$ cat src/rtl/keyled_cpu_oci_trace_arb.sv
// Trace RAM write-port arbiter: round-robin between instruction and data trace, wrap/stop policy, end-of-test marker flush.
// Optional overflow counter output enabled by defining KEYLED_CPU_OCI_TRACE_OVF_EN.
module keyled_cpu_oci_trace_arb #(
    parameter int          TRACE_AW = 7,
    parameter logic [35:0] MARKER   = 36'hF00000000
) (
    input  logic                clk,
    input  logic                reset,
    input  logic                trc_on,
    input  logic                trc_wrap,
    input  logic                trc_clr,
    input  logic                itr_valid,
    input  logic [35:0]         itr_data,
    output logic                itr_ready,
    input  logic                dct_valid,
    input  logic [29:0]         dct_buffer,
    input  logic [3:0]          dct_count,
    output logic                dct_ready,
    input  logic                test_ending,
    output logic                tw_wr,
    output logic [TRACE_AW-1:0] tw_addr,
    output logic [35:0]         tw_data,
    output logic                trc_wrapped,
    output logic                trc_done
`ifdef KEYLED_CPU_OCI_TRACE_OVF_EN
    ,
    output logic [15:0]         trc_ovf_cnt
`endif
);

    typedef enum logic [2:0] {S_IDLE, S_RUN, S_FULL, S_FLUSH, S_DONE} state_t;

    state_t              state, state_next;
    logic [TRACE_AW-1:0] ptr;
    logic                prio_dct;   // 1 = data trace owns the tie-break
    logic                ptr_last;
    logic                grant_i, grant_d;

    assign ptr_last  = &ptr;
    assign itr_ready = grant_i;
    assign dct_ready = grant_d;

    // NOTE: every output of this block gets a default first, so no path leaves one unassigned and no latch is inferred.
    always_comb begin
        state_next = state;
        grant_i    = 1'b0;
        grant_d    = 1'b0;
        unique case (state)
            S_IDLE:  if (trc_on) state_next = S_RUN;
            S_RUN: begin
                if (test_ending) begin
                    state_next = S_FLUSH;
                end else if (!trc_on) begin
                    state_next = S_IDLE;
                end else begin
                    grant_i = itr_valid && (!dct_valid || !prio_dct);
                    grant_d = dct_valid && (!itr_valid ||  prio_dct);
                    if ((grant_i || grant_d) && ptr_last && !trc_wrap)
                        state_next = S_FULL;
                end
            end
            S_FULL: begin
                if (test_ending)  state_next = S_DONE;
                else if (!trc_on) state_next = S_IDLE;
            end
            S_FLUSH: state_next = S_DONE;
            S_DONE:  if (!trc_on) state_next = S_IDLE;
            default: state_next = S_IDLE;
        endcase
    end

    // NOTE: sequential state uses non-blocking assignments so every register samples pre-edge values.
    always_ff @(posedge clk or posedge reset) begin
        if (reset) state <= S_IDLE;
        else       state <= state_next;
    end

    always_ff @(posedge clk or posedge reset) begin
        if (reset) begin
            ptr         <= '0;
            prio_dct    <= 1'b0;
            tw_wr       <= 1'b0;
            tw_addr     <= '0;
            tw_data     <= '0;
            trc_wrapped <= 1'b0;
            trc_done    <= 1'b0;
        end else begin
            tw_wr    <= 1'b0;
            trc_done <= (state == S_DONE) && trc_on;
            if (state == S_IDLE && trc_clr) begin
                ptr         <= '0;
                trc_wrapped <= 1'b0;
            end
            if (grant_i || grant_d) begin
                tw_wr   <= 1'b1;
                tw_addr <= ptr;
                tw_data <= grant_i ? itr_data : {2'b10, dct_count, dct_buffer};
                ptr     <= ptr + 1'b1;
                if (ptr_last && trc_wrap)
                    trc_wrapped <= 1'b1;
                // Priority only rotates on a real contention.
                if (itr_valid && dct_valid)
                    prio_dct <= grant_i;
            end
            if (state == S_FLUSH) begin
                tw_wr   <= 1'b1;
                tw_addr <= ptr;
                tw_data <= MARKER;
                ptr     <= ptr + 1'b1;
            end
        end
    end

`ifdef KEYLED_CPU_OCI_TRACE_OVF_EN
    always_ff @(posedge clk or posedge reset) begin
        if (reset)
            trc_ovf_cnt <= '0;
        else if (state == S_IDLE && trc_clr)
            trc_ovf_cnt <= '0;
        else if (state == S_FULL && (itr_valid || dct_valid) && trc_ovf_cnt != 16'hFFFF)
            trc_ovf_cnt <= trc_ovf_cnt + 16'd1;
    end
`endif

endmodule
$ cat config.mk
export PLATFORM = asap7
export DESIGN_NAME = keyled_cpu_oci_trace_arb
export DESIGN_NICKNAME = d
export VERILOG_FILES = /design/src/rtl/keyled_cpu_oci_trace_arb.sv
export SDC_FILE = /design/constraint.sdc
export NUM_CORES = 1
export LEC_CHECK = 0
export ABC_CLOCK_PERIOD_IN_PS = 420
export BUFFER_PORTS_ARGS = -buffer_cell BUFx2_ASAP7_75t_R
export CAP_MARGIN = 20
export CORE_ASPECT_RATIO = 0.6
export CORE_MARGIN = 1.5
export CORE_UTILIZATION = 33
export CORNER = TC
export CTS_CLUSTER_DIAMETER = 50
export DETAILED_ROUTE_END_ITERATION = 6
export HOLD_SLACK_MARGIN = 3.0
export PLACE_DENSITY_LB_ADDON = 0.3
export SLEW_MARGIN = 40
export SYNTH_ARGS = -nofsm -noshare
export SYNTH_HDL_FRONTEND = slang
export SYNTH_SLANG_ARGS = --single-unit
$ cat constraint.sdc
# times in ps, capacitances in fF
create_clock -name clk -period 420 [get_ports clk]
set_input_delay 0 -clock clk [delete_from_list [all_inputs] [get_ports clk]]
set_output_delay 0 -clock clk [all_outputs]
set_load 5 [all_outputs]
==> metrics.yaml, run 1 <==
power:
  power_frac_seq_pct: 32.4
  intPower_mw: 0.4386
  clockPowerShare_pct: 15.8
  ir_drop_uv: 2562
  pwr-share-comb_pct: 51.8
  p_leak_nw: 48.89
  power.net_switching_mw: 0.3009
  switching_share_pct: 40.69
  power_density_nw_per_um2: 11110
die:
  core_um2: 126.9
  io_pins: 126
  chipHeight_um: 11.85
  die_area_um2: 210.4
  dieWidth_um: 17.75
  start_util_pct: 33.95
  std_cell_rows: 32
worst_setup_path:
  reg2reg_slack_ps: 83
  start_kind: "flip-flop"
  rr_endpoint: "ptr[6]"
  crit_path_start: "state[1]"
  crit_slowest_cell: "DFFASRHQNx1"
  cpMostUsedCell: "OA21x2"
  r2r-start: "state[1]"
  critPathKind: "reg2reg"
  crit_arrival_ps: 378
  endpoint_kind: "flip-flop"
  cp.required_ps: 462
  path_max_fanout: 33
  critPathMaxStageDelay_ps: 76
  setup.worst_path.end: "ptr[6]"
  crit_chain: "INVx1 > OR5x1 > OA21x2 > BUFx3 > OA21x2 > NOR2x1"
  r2r_cells: 6
routing:
  wire_per_inst_um: 1.757
  drc: 0
  drt_wl_total_um: 1200
  firstDrtPassIters: 4
  dr.first_iter.drc_count: 122
  viasPerCell: 6.048
  wl_m4_um: 124
  ant_nets: 0
  wl_m2_um: 474
  m3_wirelength_um: 526
  vias: 4131
clock_tree:
  clock_path_buffers: 2
  cts_tree: "built"
  h-tree-depth: 3
  cts_hold_buf: 114
  cts_setup_buffers: 0
  post_cts_resized: 0
  clock_latency_ps: 61
  cts_buffers: 9
  cts-root-buf: "BUFx4"
  clkSlewWorstSetupHoldPaths_ps: 20
  cts.sinks: 57
timing:
  finalClockSkew_ps: 4.408
  slew_headroom_pct: 58.74
  fin_tns_setup_ps: 0
  rsz0062_at_grt: "false"
  min_period_ps: 336.5
  final.period_utilization_pct: 80.13
  max_freq_ghz: 2.971
  worstMarginPinSlew_ps: 132.0
  final_max_slew_viol_count: 0
  whs_ps: 7.956
  setup_viol: 0
  finalHoldViolCount: 0
place:
  dp_hpwl_um: 831.9
  place_congestion: 0.5171
  port_buffers: 125
synth:
  ys_ff_latch: 57
  ys_types: 29
  yosys_warnings: 1
  synthAdderAreaFrac_pct: 0
  syn_area_per_cell_um2: 0.1385
  synth_xor_area_share_pct: 0.3723
  synth_seq_area_share_pct: 50.15
  synth_comb_area_leader: "compound AO/OA/AOI/OAI gates"
  synth-compound-area-share_pct: 24.74
  syn-cell-area_um2: 43.08
  synthSimpleGateAreaFrac_pct: 14.38
  synth_cells: 311
finish:
  area_delta_synth_final_pct: 54.55
  nets: 693
  postLayoutCoreUtil_pct: 52.47
  fill_cells: 655
  layout-drive-gt1-share_pct: 53.80
  n_antenna_cell: 0
job:
  maxCapViolCount: 0
outcome:
  outcome: "completed"
global_route:
  grt_usage_pct: 6.905
  grt-ovfl-total: 0
  grt_pass1_wl_um: 1889
  first_global_vias: 3926
  grt_max_degree: 58
worst_hold_path:
  hp-class: "in2reg"
  hold_path_depth: 4
[layout by cell type (no fill, tap or decap), types with 2 or more instances in the layout]
master,Yosys,routed
DFFASRHQNx1,57,57
OAI21x1,3,3
AOI22x1,3,3
OA21x2,15,15
OR5x1,2,2
AO32x1,34,34
BUFx2,15,253
AO21x2,3,3
BUFx16f,0,2
AND2x2,34,34
TIEHIx1,1,57
BUFx8,0,2
AO21x1,37,37
BUFx4,0,9
AND3x1,6,6
AND4x1,4,4
NAND2x1,8,8
AOI211x1,2,2
OA211x2,2,2
NOR2x1,5,5
INVx3,1,3
OR2x2,4,4
BUFx3,3,3
OR3x1,4,4
INVx1,61,60
[worst max-delay path, delay by kind of cell, from the launching register on]
family	cells	cell delay, ps
AO/OA/AOI/OAI	2	87
AND/OR/NAND/NOR	2	78
flip-flops	1	76
buffers and inverters	2	71
[cell usage after synthesis]
cell         number  share of area, %
AND3x1            6               1.2
DFFASRHQNx1      57                50
OA211x2           2              0.54
OAI21x1           3              0.81
INVx3             1              0.17
INVx1            61               6.2
NOR2x1            5               1.0
AND5x1            1              0.27
AO21x2            3              0.71
AOI21x1           1              0.27
AOI211x1          2              0.81
AOI22x1           3               1.0
AO32x1           34               9.2
XNOR2x2           1              0.37
AO22x1            1              0.30
INVx2             1              0.14
AND2x2           34               6.9
OR2x2             4              0.81
TIEHIx1           1              0.10
AND4x1            4              0.95
OR4x1             1              0.24
AO21x1           37               7.5
BUFx3             3              0.61
OR3x1             4              0.81
OR5x1             2              0.54
BUFx2            15               2.5
OA21x2           15               3.6
NAND2x1           8               1.6
BUFx12f           1              0.61
[cell families after synthesis]
| logic type | count (synthesis) |
|---|---|
| other cells | 1 |
| flops | 57 |
| xor+xnor | 1 |
| buf+inv | 82 |
| compound gates | 101 |
| simple gates | 69 |
[sequential cells by signal (all words and copies together), names as in the netlist]
name         count
tw_wr            1
state            3
tw_data         36
trc_done         1
ptr              7
tw_addr          7
trc_wrapped      1
prio_dct         1
[area by class of cell]
cell class / instances / area (µm²) / area share, %
inverter: 63 / 2.829 / 4.248
timing repair buffer: 256 / 19.20 / 28.84
multi-input combinational: 171 / 17.01 / 25.55
sequential: 57 / 21.61 / 32.45
clock inverter: 2 / 0.1604 / 0.2409
tap: 64 / 1.866 / 2.803
tie: 57 / 2.493 / 3.744
clock buffer: 13 / 1.414 / 2.124
[worst min path at each step]
stage | from | to | slack (ps)
final | itr_valid | prio_dct | 8
after global routing | itr_valid | prio_dct | 6
after CTS | dct_buffer[5] | tw_data[5] | -16
after detailed placement | dct_count[2] | tw_data[32] | 28
after global placement | dct_count[2] | tw_data[32] | 28
after floorplan | trc_on | trc_done | 6
[through the flow]
stage                     instances  power (mW)  cell area, µm²  setup slack, ps
final                           683      0.7396           66.59            83.46
after global routing            683      0.7691           66.59            71.65
after CTS                       669      0.7400           65.07            83.69
after detailed placement        540      0.5917           55.19            84.76
after global placement          540      0.5877           55.17            92.79
after floorplan                 367      0.5135           45.53            148.8
[per-layer routing]
metal  part of all wire (%)  vias to the layer above  track usage (%)
M7                        0                        -                0
M6                        0                        0                0
M2                       40                     2162            15.63
M1                        -                     1609                -
M3                       44                      279            12.76
M5                      6.2                        0            2.560
M4                       10                       81            2.985
[power groups by stage]
stage          combinational, mW  sequential (mW)  clock (mW)
2_1_floorplan              0.274            0.240           0
3_3_place_gp               0.345            0.242           0
3_5_place_dp               0.348            0.244           0
4_1_cts                    0.381            0.240       0.120
5_1_grt                    0.402            0.243       0.125
6_report                   0.383            0.239       0.117
No activity file was read; power rests on OpenSTA's default activity.
==> run 2: changes to the inputs <==
Settings changed: ABC_CLOCK_PERIOD_IN_PS 420 to 320.
Clock period 420 ps to 320 ps, I/O delays scaled along.
==> metrics.yaml, run 2 (same netlist as run 1, synthesis figures left out) <==
global_route:
  grt_max_degree: 58  # unchanged
  grt-ovfl-total: 0  # unchanged
  first_global_vias: 3933  # +0.18%
  grt_pass1_wl_um: 1865  # -1.3%
  grt_usage_pct: 6.860  # -0.046 points
die:
  chipHeight_um: 11.85  # unchanged
  io_pins: 126  # unchanged
  start_util_pct: 33.95  # unchanged
  core_um2: 126.9  # unchanged
  std_cell_rows: 32  # unchanged
  die_area_um2: 210.4  # unchanged
  dieWidth_um: 17.75  # unchanged
finish:
  reg_top3: "tw_data (36), ptr (7), tw_addr (7)"
  n_antenna_cell: 0  # unchanged
  layout-drive-gt1-share_pct: 53.87  # +0.075 points
  fill_cells: 678  # +3.5%
  final_cell_mix: "251 x BUFx2, 60 x INVx1, 57 x DFFASRHQNx1, 57 x TIEHIx1, 37 x AO21x1"
  largest_reg_flops: 36  # unchanged
  fin_area_um2: 67.00  # +0.61%
  multiInputGateArea_um2: 17.01  # unchanged
  nets: 694  # +0.14%
  final_common_cell: "BUFx2"
  seqCellArea_um2: 21.61  # unchanged
  area_delta_synth_final_pct: 55.50
  regMostFlops: "tw_data"
clock_tree:
  cts_buffers: 9  # unchanged
  post_cts_resized: 0  # unchanged
  clock_latency_ps: 60  # about the same
  cts_hold_buf: 114  # unchanged
  cts_setup_buffers: 0  # unchanged
  cts-root-buf: "BUFx4"
  clock_path_buffers: 2  # unchanged
  cts_tree: "built"
  clkSlewWorstSetupHoldPaths_ps: 20  # about the same
  h-tree-depth: 3  # unchanged
  cts.sinks: 57  # unchanged
worst_setup_path:
  rr_endpoint: "state[1]"
  endpoint_kind: "flip-flop"
  path_max_fanout: 6  # -82%
  path_buf_inv: 0  # -2
  cp.depth: 5  # -1
  critPathKind: "reg2reg"
  critical-path-top-delay-family: "simple AND/OR/NAND/NOR gates"
  crit_arrival_ps: 331  # -47 ps
  cp.required_ps: 364  # -98 ps
  reg2reg_slack_ps: 33  # -51 ps
  r2r-start: "ptr[1]"
  crit_chain: "OR4x1 > OR3x1 > NOR2x1 > AND5x1 > OA21x2"
  crit_slowest_cell: "DFFASRHQNx1"
  crit_path_start: "ptr[1]"
  start_kind: "flip-flop"
  setup.worst_path.end: "state[1]"
  r2r_cells: 5  # -1
  critPathMaxStageDelay_ps: 80  # +4 ps
power:
  power_density_nw_per_um2: 14930  # +34%
  p_leak_nw: 49.79  # +1.8%
  finalPower_mw: 0.9999  # +35%
  ir_drop_uv: 3683  # +44%
routing:
  dr.first_iter.drc_count: 65  # -47%
  wl_m2_um: 483  # +1.9%
  ant_nets: 0  # unchanged
  vias: 4158  # +0.65%
  drc: 0  # unchanged
  viasPerCell: 6.079  # +0.51%
  firstDrtPassIters: 3  # -1
  wire_per_inst_um: 1.769  # +0.69%
  drt_wl_total_um: 1210  # +0.83%
  m3_wirelength_um: 521  # -0.95%
  wl_m4_um: 127  # +2.4%
timing:
  setup_viol: 0  # unchanged
  final_max_slew_viol_count: 0  # unchanged
  max_freq_ghz: 3.479  # +17%
  min_period_ps: 287.4  # -49.10 ps
  whs_ps: 4.595  # -3.361 ps
  slew_headroom_pct: 58.87  # +0.13 points
  worstMarginPinSlew_ps: 131.6  # -0.4207 ps
  rsz0062_at_grt: "false"
  final.period_utilization_pct: 89.82  # +9.7 points
  finalHoldViolCount: 0  # unchanged
  fin_tns_setup_ps: 0  # unchanged
  finalClockSkew_ps: 3.859  # -0.5491 ps
place:
  place_congestion: 0.5152  # -0.37%
  port_buffers: 125  # unchanged
  dp_hpwl_um: 839.9  # +0.96%
  place_area_um2: 55.48  # +0.53%
worst_hold_path:
  hp-class: "in2reg"
job:
  maxCapViolCount: 0  # unchanged
outcome:
  outcome: "completed"
-- run 2: changes by cell type in the layout (fill, tap and decap cells not counted) --
| cell | before | now |
|---|---|---|
| BUFx16f | 2 | 1 |
| BUFx2 | 253 | 251 |
| INVx4 | 1 | 0 |
| BUFx12f | 0 | 1 |
| BUFx10 | 0 | 2 |
| BUFx6f | 0 | 2 |
-- run 2: how the worst min path moves through the flow --
stage	start	end	slack (ps)	cells past startpoint
after floorplan	trc_on	trc_done	6	1
after global placement	dct_count[2]	tw_data[32]	28	3
after detailed placement	dct_count[3]	tw_data[33]	29	3
after CTS	dct_buffer[4]	tw_data[4]	-16	3
after global routing	trc_on	state[1]	3	4
final	test_ending	state[1]	5	4
-- run 2: per-layer routing --
layer | global-route usage [%] | share of wire, % | up-vias
M1 | - | - | 1611
M2 | 15.23 | 40 | 2187
M3 | 12.53 | 43 | 281
M4 | 3.278 | 10 | 79
M5 | 2.738 | 6.4 | 0
M6 | 0 | 0 | 0
M7 | 0 | 0 | -
-- run 2: metrics by stage --
step | std cells | worst slack, ps | utilization (%)
global route | 684 | 25.60 | 52.79
CTS | 671 | 34.53 | 51.70
global placement | 542 | 43.51 | 43.70
floorplan | 367 | 48.77 | -
finish | 684 | 32.56 | 52.79
detailed placement | 542 | 41.42 | 43.72
-- run 2: area by class of cell --
class | instances | area share [%]
tie | 57 | 3.721
clock inverter | 1 | 0.1088
clock buffer | 14 | 2.612
timing repair buffer | 257 | 28.90
tap | 64 | 2.786
sequential | 57 | 32.25
multi-input combinational | 171 | 25.40
inverter | 63 | 4.222
-- run 2: report_power, final --
group	leakage, nW	switching [mW]	internal, mW
clock network	2.31	0.0752	0.101
logic	38.3	0.286	0.223
registers	9.16	0.0381	0.276
-- run 2: worst register-to-register path: stages (launching register included) --
cell and delay, ps:
DFFASRHQNx1 80, OR4x1 59, OR3x1 47, NOR2x1 18, AND5x1 43, OA21x2 23
==> run 3: changes to the inputs <==
Settings changed: ABC_CLOCK_PERIOD_IN_PS 320 to 330.
Clock period 320 ps to 330 ps, I/O delays scaled along.
==> metrics.yaml, run 3 (same netlist as run 1, synthesis figures left out) <==
job:
  maxCapViolCount: 0  # unchanged
routing:
  firstDrtPassIters: 4  # +1
  viasPerCell: 6.062  # -0.29%
  wl_m4_um: 145  # +14%
  top_layer: "M5"
  dr.first_iter.drc_count: 86  # +32%
  drt_wl_total_um: 1175  # -2.9%
  drc: 0  # unchanged
  wire_per_inst_um: 1.723  # -2.6%
  m3_wirelength_um: 502  # -3.6%
  vias: 4134  # -0.58%
  ant_nets: 0  # unchanged
  wl_m2_um: 451  # -6.6%
timing:
  fin_tns_setup_ps: 0  # unchanged
  fin_ws_ps: 42.45  # +9.889 ps
  final.period_utilization_pct: 87.14  # -2.7 points
  slew_headroom_pct: 45.71  # -13 points
  finalHoldViolCount: 0  # unchanged
  min_period_ps: 287.5  # +0.1107 ps
  setup_viol: 0  # unchanged
  rsz0062_at_grt: "false"
  finalClockSkew_ps: 3.347  # -0.5119 ps
  max_freq_ghz: 3.478  # about the same
  worstMarginPinSlew_ps: 173.7  # +42.12 ps
  final_max_slew_viol_count: 0  # unchanged
worst_hold_path:
  hp-class: "in2async"
worst_setup_path:
  start_kind: "flip-flop"
  critical-path-top-delay-family: "compound AO/OA/AOI/OAI gates"
  endpoint_kind: "flip-flop"
  reg2reg_slack_ps: 42  # +10 ps
  path_buf_inv: 1  # +1
  critPathMaxStageDelay_ps: 77  # -3 ps
  setup.worst_path.end: "tw_data[2]"
  crit_chain: "OA21x2 > AND2x2 > AO21x1 > BUFx2 > AO32x1"
  rr_endpoint: "tw_data[2]"
  critPathKind: "reg2reg"
  crit_slowest_cell: "OA21x2"
  cp.depth: 5  # unchanged
  crit_path_start: "prio_dct"
  r2r-start: "prio_dct"
  cp.required_ps: 371  # +7 ps
  path_max_fanout: 35  # +29
  crit_arrival_ps: 328  # -3 ps
  r2r_cells: 5  # unchanged
clock_tree:
  cts-root-buf: "BUFx4"
  clock_path_buffers: 2  # unchanged
  h-tree-depth: 3  # unchanged
  clock_latency_ps: 60  # about the same
  clkSlewWorstSetupHoldPaths_ps: 20  # about the same
  cts_setup_buffers: 0  # unchanged
  cts_tree: "built"
  cts.sinks: 57  # unchanged
  cts_buffers: 9  # unchanged
power:
  p_leak_nw: 48.53  # -2.5%
  power_density_nw_per_um2: 14470  # -3.1%
  ir_drop_uv: 3280  # -11%
finish:
  reg_top3: "tw_data (36), ptr (7), tw_addr (7)"
  n_antenna_cell: 0  # unchanged
  fin_area_um2: 66.25  # -1.1%
  final_common_cell: "BUFx2"
  fin_cells: 682  # -0.29%
  final_cell_mix: "252 x BUFx2, 60 x INVx1, 57 x DFFASRHQNx1, 57 x TIEHIx1, 37 x AO21x1"
  regMostFlops: "tw_data"
  largest_reg_flops: 36  # unchanged
  nets: 691  # -0.43%
  area_delta_synth_final_pct: 53.77
  layout-drive-gt1-share_pct: 53.72  # -0.15 points
place:
  place_congestion: 0.5134  # -0.35%
  place_area_um2: 55.42  # -0.11%
  port_buffers: 125  # unchanged
  dp_slack_ps: 50.49  # +9.068 ps
  dp.cells: 542  # unchanged
  dp_hpwl_um: 839.9  # unchanged
global_route:
  grt_max_degree: 58  # unchanged
  grt_usage_pct: 6.748  # -0.11 points
  grt-ovfl-total: 0  # unchanged
  first_global_vias: 3842  # -2.3%
  grt_pass1_wl_um: 1841  # -1.3%
outcome:
  outcome: "completed"
die:
  start_util_pct: 33.95  # unchanged
  dieWidth_um: 17.75  # unchanged
  std_cell_rows: 32  # unchanged
  core_um2: 126.9  # unchanged
  die_area_um2: 210.4  # unchanged
  io_pins: 126  # unchanged
  chipHeight_um: 11.85  # unchanged
run 3: cell types whose count changed in the layout (fill, tap and decap cells not counted):
cell,delta
BUFx12f,-1
BUFx2,+1
BUFx8,-1
BUFx3,+1
BUFx16f,-1
BUFx6f,-1
run 3: layout make-up:
type	instances	area, µm²
Sequential cell	57	21.61
Fill cell	683	60.65
Clock inverter	1	0.07290
Timing Repair Buffer	254	18.65
Multi-Input combinational cell	171	17.01
Tie cell	57	2.493
Clock buffer	15	1.720
Tap cell	64	1.866
Inverter	63	2.829
run 3: timing repair:
| action | in CTS | in global routing |
|---|---|---|
| resized for setup | 0 | 0 |
| hold endpoints to repair | 99 | 4 |
| hold buffers | 114 | 10 |
run 3: power breakdown:
| part | switching, mW | internal (mW) |
|---|---|---|
| Combinational | 0.274 | 0.214 |
| Sequential | 0.0368 | 0.268 |
| Clock | 0.0716 | 0.0940 |
run 3: worst min path at each step:
stage	slack [ps]	start	endpoint
after floorplan	6	trc_on	trc_done
after global placement	28	dct_count[3]	tw_data[33]
after detailed placement	28	dct_count[3]	tw_data[33]
after CTS	-17	dct_valid	prio_dct
after global routing	6	itr_valid	prio_dct
final	7	reset	tw_data[31]
run 3: worst reg2reg max path: stages, from the launching register on:
cell	delay, ps
DFFASRHQNx1	75
OA21x2	78
AND2x2	57
AO21x1	17
BUFx2	18
AO32x1	24
run 3: metal layers:
layer  GRT usage, %  vias up
M5            2.579        0
M4            3.352       76
M6                0        0
M7                0        -
M1                -     1606
M3            12.06      317
M2            15.27     2135
run 3: per-stage QoR:
step                      hold slack, ps  total power [mW]  util [%]
final                              7.387            0.9585     52.21
after global routing               6.244            0.9957     52.21
after CTS                         -16.55            0.9630     51.63
after detailed placement           28.07            0.7575     43.67
after global placement             27.50            0.7528     43.66
after floorplan                    5.665            0.6536         -
